<file path="config.mk">
export PLATFORM = asap7
export DESIGN_NAME = dmem_mmio_bridge
export DESIGN_NICKNAME = d
export VERILOG_FILES = /design/src/rtl/dmem_mmio_bridge.sv
export SDC_FILE = /design/constraint.sdc
export NUM_CORES = 1
export LEC_CHECK = 0
export BUFFER_PORTS_ARGS = -buffer_cell BUFx2_ASAP7_75t_R
export CAP_MARGIN = 20
export CORE_ASPECT_RATIO = 1.1
export CORE_MARGIN = 1
export CORE_UTILIZATION = 35
export CORNER = TC
export CTS_CLUSTER_SIZE = 8
export DETAILED_ROUTE_END_ITERATION = 8
export PLACE_DENSITY_LB_ADDON = 0.15
export SLEW_MARGIN = 20
export SYNTH_ARGS = -nofsm -noshare
export SYNTH_HDL_FRONTEND = slang
export SYNTH_SLANG_ARGS = --single-unit
</file>
<file path="constraint.sdc">
# times in ps, capacitances in fF
create_clock -name clock -period 890 [get_ports clock]
set_input_delay 89 -clock clock [delete_from_list [all_inputs] [get_ports clock]]
set_output_delay 89 -clock clock [all_outputs]
set_load 3 [all_outputs]
</file>
<file path="src/rtl/dmem_mmio_bridge.sv">
// dmem_mmio_bridge: routes M-stage dmem accesses to the data RAM or the MMIO window.
// Optional CYCLE counter is built when MMIO_CYCLE_COUNTER_EN is defined.
module dmem_mmio_bridge #(
   parameter int RAM_AW     = 12,
   parameter int MMIO_BASE  = 4096,
   parameter int FIFO_DEPTH = 8
) (
   input  logic              clock,
   input  logic              reset,
   input  logic [31:0]       address_dmem,
   input  logic [31:0]       data,
   input  logic              wren,
   input  logic              rden,
   output logic [31:0]       q_dmem,
   output logic [RAM_AW-1:0] ram_addr,
   output logic [31:0]       ram_data,
   output logic              ram_wren,
   input  logic [31:0]       ram_q,
   output logic [31:0]       tx_data,
   output logic              tx_valid,
   input  logic              tx_ready,
   input  logic              rx_strobe,
   input  logic [7:0]        rx_code
);

   localparam int PW = $clog2(FIFO_DEPTH);
   localparam int CW = PW + 1;

   localparam logic [31:0] RAM_END = 32'(1) << RAM_AW;
   localparam logic [31:0] A_TX    = 32'(MMIO_BASE);
   localparam logic [31:0] A_STAT  = 32'(MMIO_BASE + 1);
   localparam logic [31:0] A_RX    = 32'(MMIO_BASE + 2);
   localparam logic [31:0] A_CYC   = 32'(MMIO_BASE + 3);

   localparam logic [CW-1:0] FULL_CNT = CW'(FIFO_DEPTH);

   logic hit_ram;
   logic hit_tx;
   logic hit_stat;
   logic hit_rx;
   logic hit_cyc;

   assign hit_ram  = address_dmem < RAM_END;
   assign hit_tx   = address_dmem == A_TX;
   assign hit_stat = address_dmem == A_STAT;
   assign hit_rx   = address_dmem == A_RX;
   assign hit_cyc  = address_dmem == A_CYC;

   assign ram_addr = address_dmem[RAM_AW-1:0];
   assign ram_data = data;
   assign ram_wren = wren & hit_ram;

   logic          stat_wr;
   logic          consume;

   assign stat_wr = wren & hit_stat;
   assign consume = rden & hit_rx;

   // TX FIFO
   logic [31:0]   fifo_mem [FIFO_DEPTH];
   logic [PW-1:0] wr_ptr;
   logic [PW-1:0] rd_ptr;
   logic [CW-1:0] tx_count;
   logic          tx_empty;
   logic          tx_full;
   logic          tx_ovf;
   logic          push_req;
   logic          push;
   logic          pop;

   assign tx_empty = tx_count == '0;
   assign tx_full  = tx_count == FULL_CNT;
   assign tx_valid = ~tx_empty;
   assign tx_data  = tx_valid ? fifo_mem[rd_ptr] : '0;

   assign push_req = wren & hit_tx;
   assign pop      = tx_valid & tx_ready;
   // A full FIFO still accepts when the head leaves in the same cycle
   assign push     = push_req & (~tx_full | pop);

   always_ff @(posedge clock) begin
      if (reset && push) begin
         fifo_mem[wr_ptr] <= data;
      end
   end

   always_ff @(posedge clock) begin
      if (!reset) begin
         wr_ptr   <= '0;
         rd_ptr   <= '0;
         tx_count <= '0;
      end else begin
         if (push) begin
            wr_ptr <= wr_ptr + PW'(1);
         end
         if (pop) begin
            rd_ptr <= rd_ptr + PW'(1);
         end
         unique case ({push, pop})
            2'b10:   tx_count <= tx_count + CW'(1);
            2'b01:   tx_count <= tx_count - CW'(1);
            default: tx_count <= tx_count;
         endcase
      end
   end

   always_ff @(posedge clock) begin
      if (!reset) begin
         tx_ovf <= 1'b0;
      end else if (push_req && !push) begin
         tx_ovf <= 1'b1;
      end else if (stat_wr && data[3]) begin
         tx_ovf <= 1'b0;
      end
   end

   // RX latch
   logic          rx_valid;
   logic          rx_lost;
   logic [7:0]    rx_reg;

   always_ff @(posedge clock) begin
      if (!reset) begin
         rx_valid <= 1'b0;
         rx_reg   <= '0;
         rx_lost  <= 1'b0;
      end else begin
         if (stat_wr && data[4]) begin
            rx_lost <= 1'b0;
         end
         if (rx_strobe) begin
            rx_reg   <= rx_code;
            rx_valid <= 1'b1;
            if (rx_valid && !consume) begin
               rx_lost <= 1'b1;
            end
         end else if (consume) begin
            rx_valid <= 1'b0;
         end
      end
   end

   logic [31:0]   cycle_val;

`ifdef MMIO_CYCLE_COUNTER_EN
   logic [31:0]   cycle_q;

   always_ff @(posedge clock) begin
      if (!reset) begin
         cycle_q <= '0;
      end else if (wren && hit_cyc) begin
         cycle_q <= '0;
      end else begin
         cycle_q <= cycle_q + 32'd1;
      end
   end

   assign cycle_val = cycle_q;
`else
   assign cycle_val = '0;
`endif

   logic [31:0]   status_word;
   logic [7:0]    count_byte;

   assign count_byte  = 8'(tx_count);
   assign status_word = {16'b0, count_byte, 3'b0,
                         rx_lost, tx_ovf, rx_valid,
                         tx_full, tx_empty};

   // Read path: registered select + registered MMIO data
   logic [31:0]   rdata_nxt;
   logic [31:0]   mmio_rdata_q;
   logic          sel_ram_q;

   always_comb begin
      rdata_nxt = '0;
      unique case (1'b1)
         hit_stat: rdata_nxt = status_word;
         hit_rx:   rdata_nxt = {24'b0, rx_reg};
         hit_cyc:  rdata_nxt = cycle_val;
         default:  rdata_nxt = '0;
      endcase
   end

   always_ff @(posedge clock) begin
      if (!reset) begin
         sel_ram_q    <= 1'b1;
         mmio_rdata_q <= '0;
      end else begin
         sel_ram_q    <= hit_ram;
         mmio_rdata_q <= rdata_nxt;
      end
   end

   assign q_dmem = sel_ram_q ? ram_q : mmio_rdata_q;

endmodule
</file>
# --- Word-level counts from Yosys, hierarchy flattened ---
# Memories as Yosys holds them, arrays and structs flattened. A register that Yosys moved wholly into a read port is not among the register bits.
# Cells that the tools add are included.
word_totals:
  regBits: 54
  romBits: 0
  ram_bits: 256
  n_memories: 1
  inputBits: 110
  latchBits: 0
op_classes:
  div_mod_pow: 0
  n_mux: 15
  multipliers: 0
  n_lt_le_gt_ge: 1
  shift: 0
  reduce_logical: 11
  n_bitwise: 9
  addsub: 4
  eq_ne: 6
memory_table:
  columns: ["memory", "words", "width", "rd", "rd_ports_with_merged_regs", "write_ports", "line", "text"]
  rows:
  - ["fifo_mem", 8, 32, 1, 1, 1, "60", "logic [31:0] fifo_mem [FIFO_DEPTH];"]
op_table:
  columns: ["op", "n"]
  rows:
  - ["== test 32 x 13 -> 1 bit (second input constant)", 3]
  - ["2-to-1 mux 32 bit", 2]
  - ["less-than comparator 32 x 13 -> 1 bit (second input constant)", 1]
  - ["case mux 12 bit (2 select lines)", 1]
  - ["2-to-1 mux 1 bit", 9]
  - ["case mux 4 bit (2 select lines)", 1]
  - ["adder 3 x 1 -> 3 bit (second input constant)", 2]
  - ["AND 1 bit", 6]
  - ["2-to-1 mux 3 bit", 2]
  - ["nonzero test 2 bit", 3]
  - ["logical AND 1 bit", 5]
  - ["adder 4 x 1 -> 4 bit (second input constant)", 1]
  - ["== test 4 bit (second input constant)", 1]
  - ["zero test 4 bit", 1]
  - ["subtractor 4 x 1 -> 4 bit (second input constant)", 1]
  - ["== test 2 x 1 -> 1 bit (second input constant)", 1]
  - ["== test 2 bit (second input constant)", 1]
  - ["zero test 1 bit", 2]
  - ["NOT 1 bit", 2]
  - ["OR 1 bit", 1]

# --- Logic depth before layout (Yosys ltp) ---
# Gate-level depths: netlist (run 1).
logic_depth:
  ltp_word: 8
  mapped_depth: 9
  depth_no_buf: 9

# --- Least setup slack after synthesis (run 1) ---
# Ideal clock, no wire load.
synth_path:
  path_kind: "in2reg"
  startpoint: "input address_dmem[6]"
  endpoint: "register tx_count[2]"
  n_path_buf: 0
  t_arrival_ps: 358.5
  path_slack_ps: 511.1
  setup_time_ps: 20.4
  stages: 9
  path_cell_list: "OR4x1 > OR5x1 > OR4x1 > NAND2x1 > INVx1 > FAx1 > NAND3x1 > AO21x1 > NAND2x1"
synth_between:
  elab_chain_len: 5
synth_rtl:
  columns: ["item", "line", "text"]
  rows:
  - ["from (decl)", "10", "input logic [31:0] address_dmem,"]
  - ["== test 32 x 13 -> 1 bit (*)", "44", "assign hit_tx = address_dmem == A_TX;"]
  - ["AND 1 bit (*)", "76", "assign push_req = wren & hit_tx;"]
  - ["AND 1 bit (*)", "79", "assign push = push_req & (~tx_full | pop);"]
  - ["== test 2 x 1 -> 1 bit / == test 2 bit (equally long branches)", "99", "unique case ({push, pop})"]
  - ["case mux 4 bit (2 select lines) / nonzero test 2 bit (equally long branches)", null, null]
  - ["to (signal assigned)", "100", "2'b10: tx_count <= tx_count + CW'(1);"]
  - ["to (signal assigned)", "101", "2'b01: tx_count <= tx_count - CW'(1);"]
  - ["to (signal assigned)", "102", "default: tx_count <= tx_count;"]
  - ["to (decl)", "63", "logic [CW-1:0] tx_count;"]
# Every way passes the cells marked *; elsewhere a longest branch is shown, timed or not.
# A chain may end at the register's enable or synchronous reset.

==> results of run 1 <==
stage by stage:
step                      hold WS, ps  instances  power, uW  setup WS, ps
after floorplan                  53.6       1654        636           511
after detailed placement         55.5       1912        724           313
after global routing             17.1       1974       1270           305
final                            21.9       1974       1240           303
after global placement           54.9       1912        724           317
after CTS                        17.5       1966       1230           212
critical path, stage by stage (launching register included):
cell and delay, ps:
DFFHQNx3 72, BUFx10 38, BUFx24 43, BUFx24 52
OA211x2 59, OR3x1 30, AND3x1 19, BUFx2 24
cell usage in the layout, fill, tap and decap left out, types with 35 or more instances in the layout:
master,n
DFFHQNx1,291
AND2x2,35
INVx1,152
NOR2x1,70
NAND2x1,350
OR3x1,76
OA21x2,193
BUFx2,227
AO21x1,69
BUFx16f,43
AND3x1,42
OA211x2,137
kinds of logic after synthesis:
group           count (synthesis)  synth area share (%)
fa+ha+maj                       1                0.0986
simple gates                  617                  26.5
flops                         293                  41.3
buf+inv                       318                  10.4
compound gates                421                  21.4
xor+xnor                        4                 0.310
area by class of cell:
| type | count | area (sq um) | share of cell area [%] |
|---|---|---|---|
| multi-input cells | 1043 | 100 | 43.1 |
| flip-flops and latches | 293 | 85.5 | 36.8 |
| repair buffers | 242 | 20.0 | 8.59 |
| clock buffers | 54 | 14.5 | 6.24 |
| inverters | 154 | 6.77 | 2.91 |
| well taps | 188 | 5.48 | 2.36 |
where the power goes:
part / internal (uW) / switching [uW] / leakage (uW) / total (uW)
registers: 401 / 5.26 / 0.0625 / 407
logic: 131 / 191 / 0.158 / 322
clock network: 336 / 170 / 0.0225 / 506
total: 869 / 366 / 0.243 / 1240
layer usage:
layer	up-vias	GRT usage [%]
M2	7707	17.7
M6	0	0
M3	547	15.2
M4	197	2.11
M7	-	0
M1	5655	-
M5	0	2.67
worst paths after layout:
| check | start | endpoint | slack, ps | cells after the start |
|---|---|---|---|---|
| min | address_dmem[12] | sel_ram_q$_SDFF_PN1_ | 22 | 3 |
| min reg2reg | rx_reg[7]$_SDFFE_PN0P_ | mmio_rdata_q[7]$_SDFF_PN0_ | 54 | 1 |
| max reg2reg | tx_count[2]$_SDFFE_PN0P_ | tx_count[2]$_SDFFE_PN0P_ | 416 | 10 |
| max | register | tx_data[19] | 303 | 7 |
==> impl_metrics.yaml, run 1 <==
outcome:
  result_of_the_run: "complete, no violations"
global_routing:
  grt_start_max_net_pins: 180
  grt_overflow_total: 0
  grt_pass1_wl_um: 6920
  grt_use_total_pct: 7.72
  grt_pass1_vias: 13224
timing:
  timing.max_slew.rel_slack_pct: 25.1
  slew_viol_final: 0
  period_share_pct: 66.0
  max_slew.worst_pin.slew_ps: 240
  final_hold_viol_count: 0
  tns_setup_ps: 0
  period_needed_ps: 587
  clock-skew-final_ps: 9.78
  rsz0062_at_grt: "false"
  max_freq_ghz: 1.70
  setup_viol: 0
route:
  route.detailed.vias_per_inst: 7.15
  m2_wire_length_um: 1920
  route.antenna.remaining_nets: 0
  avgRoutedWirePerCell_um: 2.28
  detailedRoute.firstIterationViolations: 272
  highest_metal_layer_used_by_the_detailed_router: "M5"
  drt_pass1_iterations: 6
  detailroute.via_count: 14106
  route.final.wire_length_um: 4500
  detailroute.wirelength.m3_um: 2090
  m4WireLength_um: 270
  drc: 0
clocking:
  buffers_inserted_during_post_cts_setup_optimization: 0
  cts.hold.buffers_added: 0
  tritoncts_clock_tree: "done"
  clk_path_buf_depth: 3
  clock_tree.htree_level_count: 2
  path_clk_slew_ps: 11
  worst_skew_pair_latency_ps: 93
  cts_num_sinks: 293
  cts-resized-gates: 0
  cts-buffers-inserted: 42
  cts_root_buf: "BUFx8"
synthesis:
  yosys_register_bits: 293
  ys_dominant_reg_cell: "DFFHQNx1"
  synthesis.area_per_instance_sq_um: 0.125
  synth.lib_cells_used.distinct: 28
  netlist.area_leader.share_pct: 41.3
  synth_cells: 1654
  library_cell_with_the_highest_instance_count_after_synthesis: "NAND2x1"
  async_flop_share_pct: 0
  synth_area_leaders: "DFFHQNx1, NAND2x1, OA21x2, OA211x2, BUFx2"
  postSynthNetCount: 1765
  post_synth_most_frequent_cells: "NAND2x1, DFFHQNx1, OA21x2, INVx1, OA211x2"
  synth-warning-count: 1
  synth_cell_area_sq_um: 207
  synth_seq_area_share_pct: 41.3
  synth_area_leader_cell: "DFFHQNx1"
placed_design:
  port-buffer-count: 219
  dp_hpwl_um: 2750
  dpl_cell_area_sq_um: 215
  globalplace.congestion: 0.557
worst_hold_path:
  hp-class: "in2reg"
job:
  maxCapViolations: 0
die:
  chipHeight_um: 27.5
  die_x_um: 25.2
  total_die_area_sq_um: 693
  initial_standard_cell_utilization_of_the_core_pct: 35.3
  placementRows: 94
  core_region_area_sq_um: 587
  ios: 220
pwr:
  power.ir.vdd_worst_v: 0.00151
  power.static_leakage_uw: 0.243
  pwr_density_cell_nw_per_um2: 5320
layout:
  antenna-diode-count: 0
  num-fill-cells: 2889
  largest_reg_flops: 256
  final_core_util_pct: 39.6
  area_growth_syn_to_layout_pct: 12.2
  nNetsFinal: 1887
  proportion_of_layout_cells_with_a_drive_suffix_above_1_pct: 37.9
  final_cell_area_sq_um: 232
worst_setup_path:
  crit_path_category: "reg2out"
  arrival_time_at_the_worst_endpoint_ps: 498
  end_kind: "output port"
  timing.critical_path.required_ps: 801
  critical_path.max_fanout: 69
  startpoint_type: "register"
Power figures use the tool's default switching activity.
==> inputs of run 2 (changes only) <==
--- a/config.mk
+++ b/config.mk
@@ -5,6 +5,7 @@
 export SDC_FILE = /design/constraint.sdc
 export NUM_CORES = 1
 export LEC_CHECK = 0
+export ABC_AREA = 1
 export BUFFER_PORTS_ARGS = -buffer_cell BUFx2_ASAP7_75t_R
 export CAP_MARGIN = 20
 export CORE_ASPECT_RATIO = 1.1
==> constraint.sdc (replaced) <==
# times in ps, capacitances in fF
create_clock -name clock -period 570 [get_ports clock]
set_input_delay 57 -clock clock [delete_from_list [all_inputs] [get_ports clock]]
set_output_delay 57 -clock clock [all_outputs]
set_load 3 [all_outputs]
==> run 2 against run 1 <==
Area after synthesis up 11%. Highest routed layer unchanged. Hold slack got worse by 15 ps. Critical endpoint is now tx_data[21]. Utilization decreased by 0.33 points. Sequential cell count stayed put. Wire length grew 31%. Setup slack got worse by 210 ps. Cell count rose by 11%.
==> impl_metrics.yaml, run 2 <==
global_routing:
  grt_overflow_total: 0
  grt_use_total_pct: 9.21
  grt_start_max_net_pins: 87
  grt_pass1_wl_um: 8820
  grt_pass1_vias: 15626
clocking:
  cts_num_sinks: 293
  tritoncts_clock_tree: "done"
  path_clk_slew_ps: 11
  cts-buffers-inserted: 42
  cts.hold.buffers_added: 41
  cts-resized-gates: 0
  buffers_inserted_during_post_cts_setup_optimization: 0
  worst_skew_pair_latency_ps: 95
  clk_path_buf_depth: 3
  cts_root_buf: "BUFx8"
  clock_tree.htree_level_count: 2
route:
  detailedRoute.firstIterationViolations: 306
  route.final.wire_length_um: 5910
  avgRoutedWirePerCell_um: 2.70
  detailroute.via_count: 16770
  route.antenna.remaining_nets: 0
  drt_pass1_iterations: 4
  route.detailed.vias_per_inst: 7.64
  drc: 0
synthesis:
  ys_dominant_reg_cell: "DFFHQNx1"
  synth_seq_area_share_pct: 37.3
  post_synth_most_frequent_cells: "OAI21x1, AO21x1, DFFHQNx1, INVx1, BUFx2"
  synth_cell_area_sq_um: 229
  synth-warning-count: 1
  postSynthNetCount: 1960
  synth_cells: 1849
  synth_area_leader_cell: "DFFHQNx1"
  netlist.area_leader.share_pct: 37.3
  yosys_register_bits: 293
  synthesis.area_per_instance_sq_um: 0.124
  synth_area_leaders: "DFFHQNx1, OAI21x1, AO21x1, BUFx2, NAND3x1"
  synth.lib_cells_used.distinct: 30
  async_flop_share_pct: 0
  library_cell_with_the_highest_instance_count_after_synthesis: "OAI21x1"
timing:
  clock-skew-final_ps: 9.83
  period_share_pct: 83.9
  setup_viol: 0
  final_hold_viol_count: 0
  max_freq_ghz: 2.09
  tns_setup_ps: 0
  max_slew.worst_pin.slew_ps: 227
  timing.max_slew.rel_slack_pct: 29.1
  slew_viol_final: 0
  period_needed_ps: 478
  rsz0062_at_grt: "false"
die:
  initial_standard_cell_utilization_of_the_core_pct: 35.2
  total_die_area_sq_um: 760
  core_region_area_sq_um: 650
  placementRows: 99
  chipHeight_um: 28.8
  die_x_um: 26.4
  ios: 220
worst_setup_path:
  startpoint_type: "register"
  critical_path.max_fanout: 36
  timing.critical_path.required_ps: 513
  arrival_time_at_the_worst_endpoint_ps: 421
  end_kind: "output port"
  crit_path_category: "reg2out"
layout:
  final_cell_area_sq_um: 255
  area_growth_syn_to_layout_pct: 11.5
  largest_reg_flops: 256
  nNetsFinal: 2096
  proportion_of_layout_cells_with_a_drive_suffix_above_1_pct: 20.5
  layout_common_cells: "OAI21x1, AO21x1, DFFHQNx1"
  layout.cells.most_common: "OAI21x1"
  antenna-diode-count: 0
job:
  maxCapViolations: 0
pwr:
  power.static_leakage_uw: 0.247
  pwr_density_cell_nw_per_um2: 7220
  power.ir.vdd_worst_v: 0.00252
placed_design:
  dp_hpwl_um: 3560
  port-buffer-count: 219
  globalplace.congestion: 0.554
  dpl_cell_area_sq_um: 237
worst_hold_path:
  hp-class: "in2reg"
outcome:
  result_of_the_run: "complete, no violations"
[run 2: cell count changes after synthesis, moves of 13 or more]
cell / delta
AO21x1: +288
OR4x1: -16
INVx1: +79
NAND3x1: +61
NOR2x1: +22
OAI21x1: +344
OA21x2: -179
OA211x2: -129
NAND2x1: -242
OR3x1: -70
NAND2x2: +13
BUFx2: +41
AND2x2: -28
AO32x1: +30
[run 2: cell type report]
class                           count  area [sq um]
Clock buffer                       53          13.9
Clock inverter                      2         0.758
Fill cell                        3108           394
Inverter                          238          10.6
Multi-Input combinational cell   1121           116
Sequential cell                   293          85.5
Tap cell                          198          5.77
Timing Repair Buffer              289          22.1
[run 2: kinds of logic (layout without fill, tap and decap cells)]
group                    count (synthesis)  count (layout)  share of synthesized area, %
AO/OA/AOI/OAI                          780             780                          35.2
adder cells (fa/ha/maj)                  1               1                        0.0892
flip-flops                             293             293                          37.3
buffers and inverters                  435             582                          11.8
AND/OR/NAND/NOR                        340             340                          15.6
[run 2: critical path, stage by stage (launching register included)]
cell      delay (ps)
DFFHQNx2          61
INVx2             76
BUFx6f            57
AO21x1            23
AO21x1            16
AND3x1            30
NOR2x1            20
BUFx2             29
[run 2: per-stage QoR]
stage | cells | util, % | worst slack (ps) | hold slack [ps] | total power (uW)
3_5_place_dp | 2098 | 36.5 | 143 | 56.6 | 1060
2_1_floorplan | 1849 | - | 249 | 55.1 | 969
6_report | 2194 | 39.3 | 91.7 | 6.93 | 1840
5_1_grt | 2194 | 39.3 | 72.0 | 2.01 | 1890
3_3_place_gp | 2098 | 36.5 | 146 | 56.9 | 1060
4_1_cts | 2194 | 39.3 | 89.4 | 2.27 | 1850
[run 2: path summary, 6_finish.rpt]
kind / startpoint / endpoint / slack, ps / cells after the start
max reg2reg: tx_count[2]$_SDFFE_PN0P_ / fifo_mem[6][31]$_DFFE_PP_ / 153 / 10
min reg2reg: rx_reg[7]$_SDFFE_PN0P_ / mmio_rdata_q[7]$_SDFF_PN0_ / 53 / 1
max: register / tx_data[21] / 92 / 7
min: data[14] / fifo_mem[5][14]$_DFFE_PP_ / 7 / 3
[run 2: layer usage]
layer  GRT usage (%)  wire, um
M6                 0         0
M7                 0         0
M2              21.3      2390
M5              2.30       221
M4              2.15       412
M3              19.0      2890
[run 2: where the power goes]
part	internal [uW]	switching, uW	leakage (uW)	total, uW
Clock	509	281	0.0221	790
Combinational	157	259	0.161	417
Sequential	628	7.46	0.0638	635
Total	1290	548	0.247	1840
==> inputs of run 3 (changes only) <==
==> constraint.sdc (replaced) <==
# times in ps, capacitances in fF
create_clock -name clock -period 440 [get_ports clock]
set_input_delay 44 -clock clock [delete_from_list [all_inputs] [get_ports clock]]
set_output_delay 44 -clock clock [all_outputs]
set_load 3 [all_outputs]
==> run 3 against run 2 <==
Non-clock buffer count increased by 42. Cell count increased by 1.9%. Setup slack got worse by 79 ps. Sequential share of layout area decreased by 0.51 points. Critical endpoint is now tx_data[4].
==> impl_metrics.yaml, run 3 (synthesis results as in run 2) <==
outcome:
  result_of_the_run: "complete, no violations"
layout:
  area_growth_syn_to_layout_pct: 13.2
  largest_reg_flops: 256
  nNetsFinal: 2138
  final_cell_area_sq_um: 259
  num-fill-cells: 3178
  proportion_of_layout_cells_with_a_drive_suffix_above_1_pct: 22.2
  layout.cells.most_common: "OAI21x1"
  antenna-diode-count: 0
  layout_common_cells: "OAI21x1, AO21x1, BUFx2"
  final_core_util_pct: 39.9
placed_design:
  placement.setup.worst_slack_ps: 63.2
  globalplace.congestion: 0.547
  dp_hpwl_um: 3670
  port-buffer-count: 219
  dpl_cell_area_sq_um: 239
pwr:
  p_seq_share_pct: 34.2
  swShare_pct: 29.1
  power.static_leakage_uw: 0.254
  comb_power_share_pct: 22.8
  clock_group_share_of_total_power_pct: 42.9
  internal-power_uw: 1710
  switchingPower_uw: 699
  power.ir.vdd_worst_v: 0.00365
  pwr_density_cell_nw_per_um2: 9290
clocking:
  worst_skew_pair_latency_ps: 92
  tritoncts_clock_tree: "done"
  cts-buffers-inserted: 42
  clk_path_buf_depth: 3
  cts_num_sinks: 293
  buffers_inserted_during_post_cts_setup_optimization: 0
  path_clk_slew_ps: 10
  cts_root_buf: "BUFx8"
  clock_tree.htree_level_count: 2
timing:
  tns_setup_ps: 0
  slew_viol_final: 0
  max_slew.worst_pin.slew_ps: 202
  clock-skew-final_ps: 8.04
  setup_viol: 0
  period_needed_ps: 427
  post-route-worst-setup-slack_ps: 13.2
  rsz0062_at_grt: "true"
  final_hold_viol_count: 0
  timing.max_slew.rel_slack_pct: 36.8
  max_freq_ghz: 2.34
  period_share_pct: 97.0
worst_setup_path:
  slowest_stage_delay_on_critical_path_ps: 71
  arrival_time_at_the_worst_endpoint_ps: 383
  startpoint_type: "register"
  crit_path_category: "reg2out"
  cpMaxStageDelayCell: "DFFHQNx3"
  crit_chain: "INVx4, BUFx6f, AO21x1, AO21x1, AO32x1, NOR2x1, BUFx2"
  critical_path.max_fanout: 32
  register_to_register_path_setup_slack_ps: 60
  end_kind: "output port"
  timing.critical_path.required_ps: 396
  critical_path.most_common_cell: "AO21x1"
route:
  avgRoutedWirePerCell_um: 2.66
  route.antenna.remaining_nets: 0
  route.final.wire_length_um: 5960
  route.detailed.vias_per_inst: 7.53
  detailedRoute.firstIterationViolations: 272
  detailroute.via_count: 16846
  drc: 0
  drt_pass1_iterations: 4
die:
  core_region_area_sq_um: 650
  die_x_um: 26.4
  chipHeight_um: 28.8
  total_die_area_sq_um: 760
  placementRows: 99
  initial_standard_cell_utilization_of_the_core_pct: 35.2
  ios: 220
global_routing:
  grt_start_max_net_pins: 129
  grt_overflow_total: 0
  grt_pass1_wl_um: 8860
  grt_use_total_pct: 9.26
  grt_pass1_vias: 15676
worst_hold_path:
  hp-class: "in2reg"
job:
  maxCapViolations: 0
[run 3: cell count changes in the layout (fill, tap and decap cells not counted), moves of 2 or more]
cell	delta
BUFx3	+5
BUFx2	+27
BUFx16f	+2
BUFx6f	+7
CKINVDCx11	-2
[run 3: critical path, delay by kind of cell (launching register included)]
family                 cells  cell delay [ps]
AO/OA/AOI/OAI              3               84
flip-flops                 1               71
buffers and inverters      3              106
AND/OR/NAND/NOR            1               18
[run 3: repair_timing]
item | in CTS | in global routing
resized for setup | 0 | 6
hold buffers | 68 | 0
hold endpoints to repair | 77 | 0
endpoints found under the setup margin | 0 | 28
[run 3: final timing paths]
check	to	start	depth (start not counted)
worst max-delay path	tx_data[4]	register	7
worst min-delay path	fifo_mem[5][27]$_DFFE_PP_	data[27]	4
worst min register to register	mmio_rdata_q[7]$_SDFF_PN0_	rx_reg[7]$_SDFFE_PN0P_	1
worst max register to register	fifo_mem[2][5]$_DFFE_PP_	tx_count[2]$_SDFFE_PN0P_	10
[run 3: power by group through the flow]
stage          Sequential (uW)  Combinational [uW]  Clock, uW
2_1_floorplan              836                 419          0
3_3_place_gp               840                 540          0
3_5_place_dp               840                 540          0
4_1_cts                    822                 551       1040
5_1_grt                    823                 574       1070
6_report                   823                 549       1030
[run 3: layout make-up]
type	instances	area, sq um	area share [%]
multi-input cells	1121	116	44.9
flip-flops and latches	293	85.5	33.0
repair buffers	331	26.1	10.1
clock buffers	55	14.6	5.62
inverters	238	10.7	4.12
well taps	198	5.77	2.23
[run 3: metrics by stage]
step                hold slack, ps  std cells  power [uW]
finish                        5.47       2236        2410
CTS                          0.574       2236        2420
global route                 0.926       2236        2470
detailed placement            56.5       2113        1380
global placement              56.7       2113        1380
floorplan                     53.6       1849        1250
[run 3: metal layers]
| layer | track usage (%) | wire length, um |
|---|---|---|
| M6 | 0 | 0 |
| M3 | 19.5 | 2960 |
| M2 | 21.2 | 2380 |
| M4 | 2.08 | 407 |
| M7 | 0 | 0 |
| M5 | 2.06 | 212 |
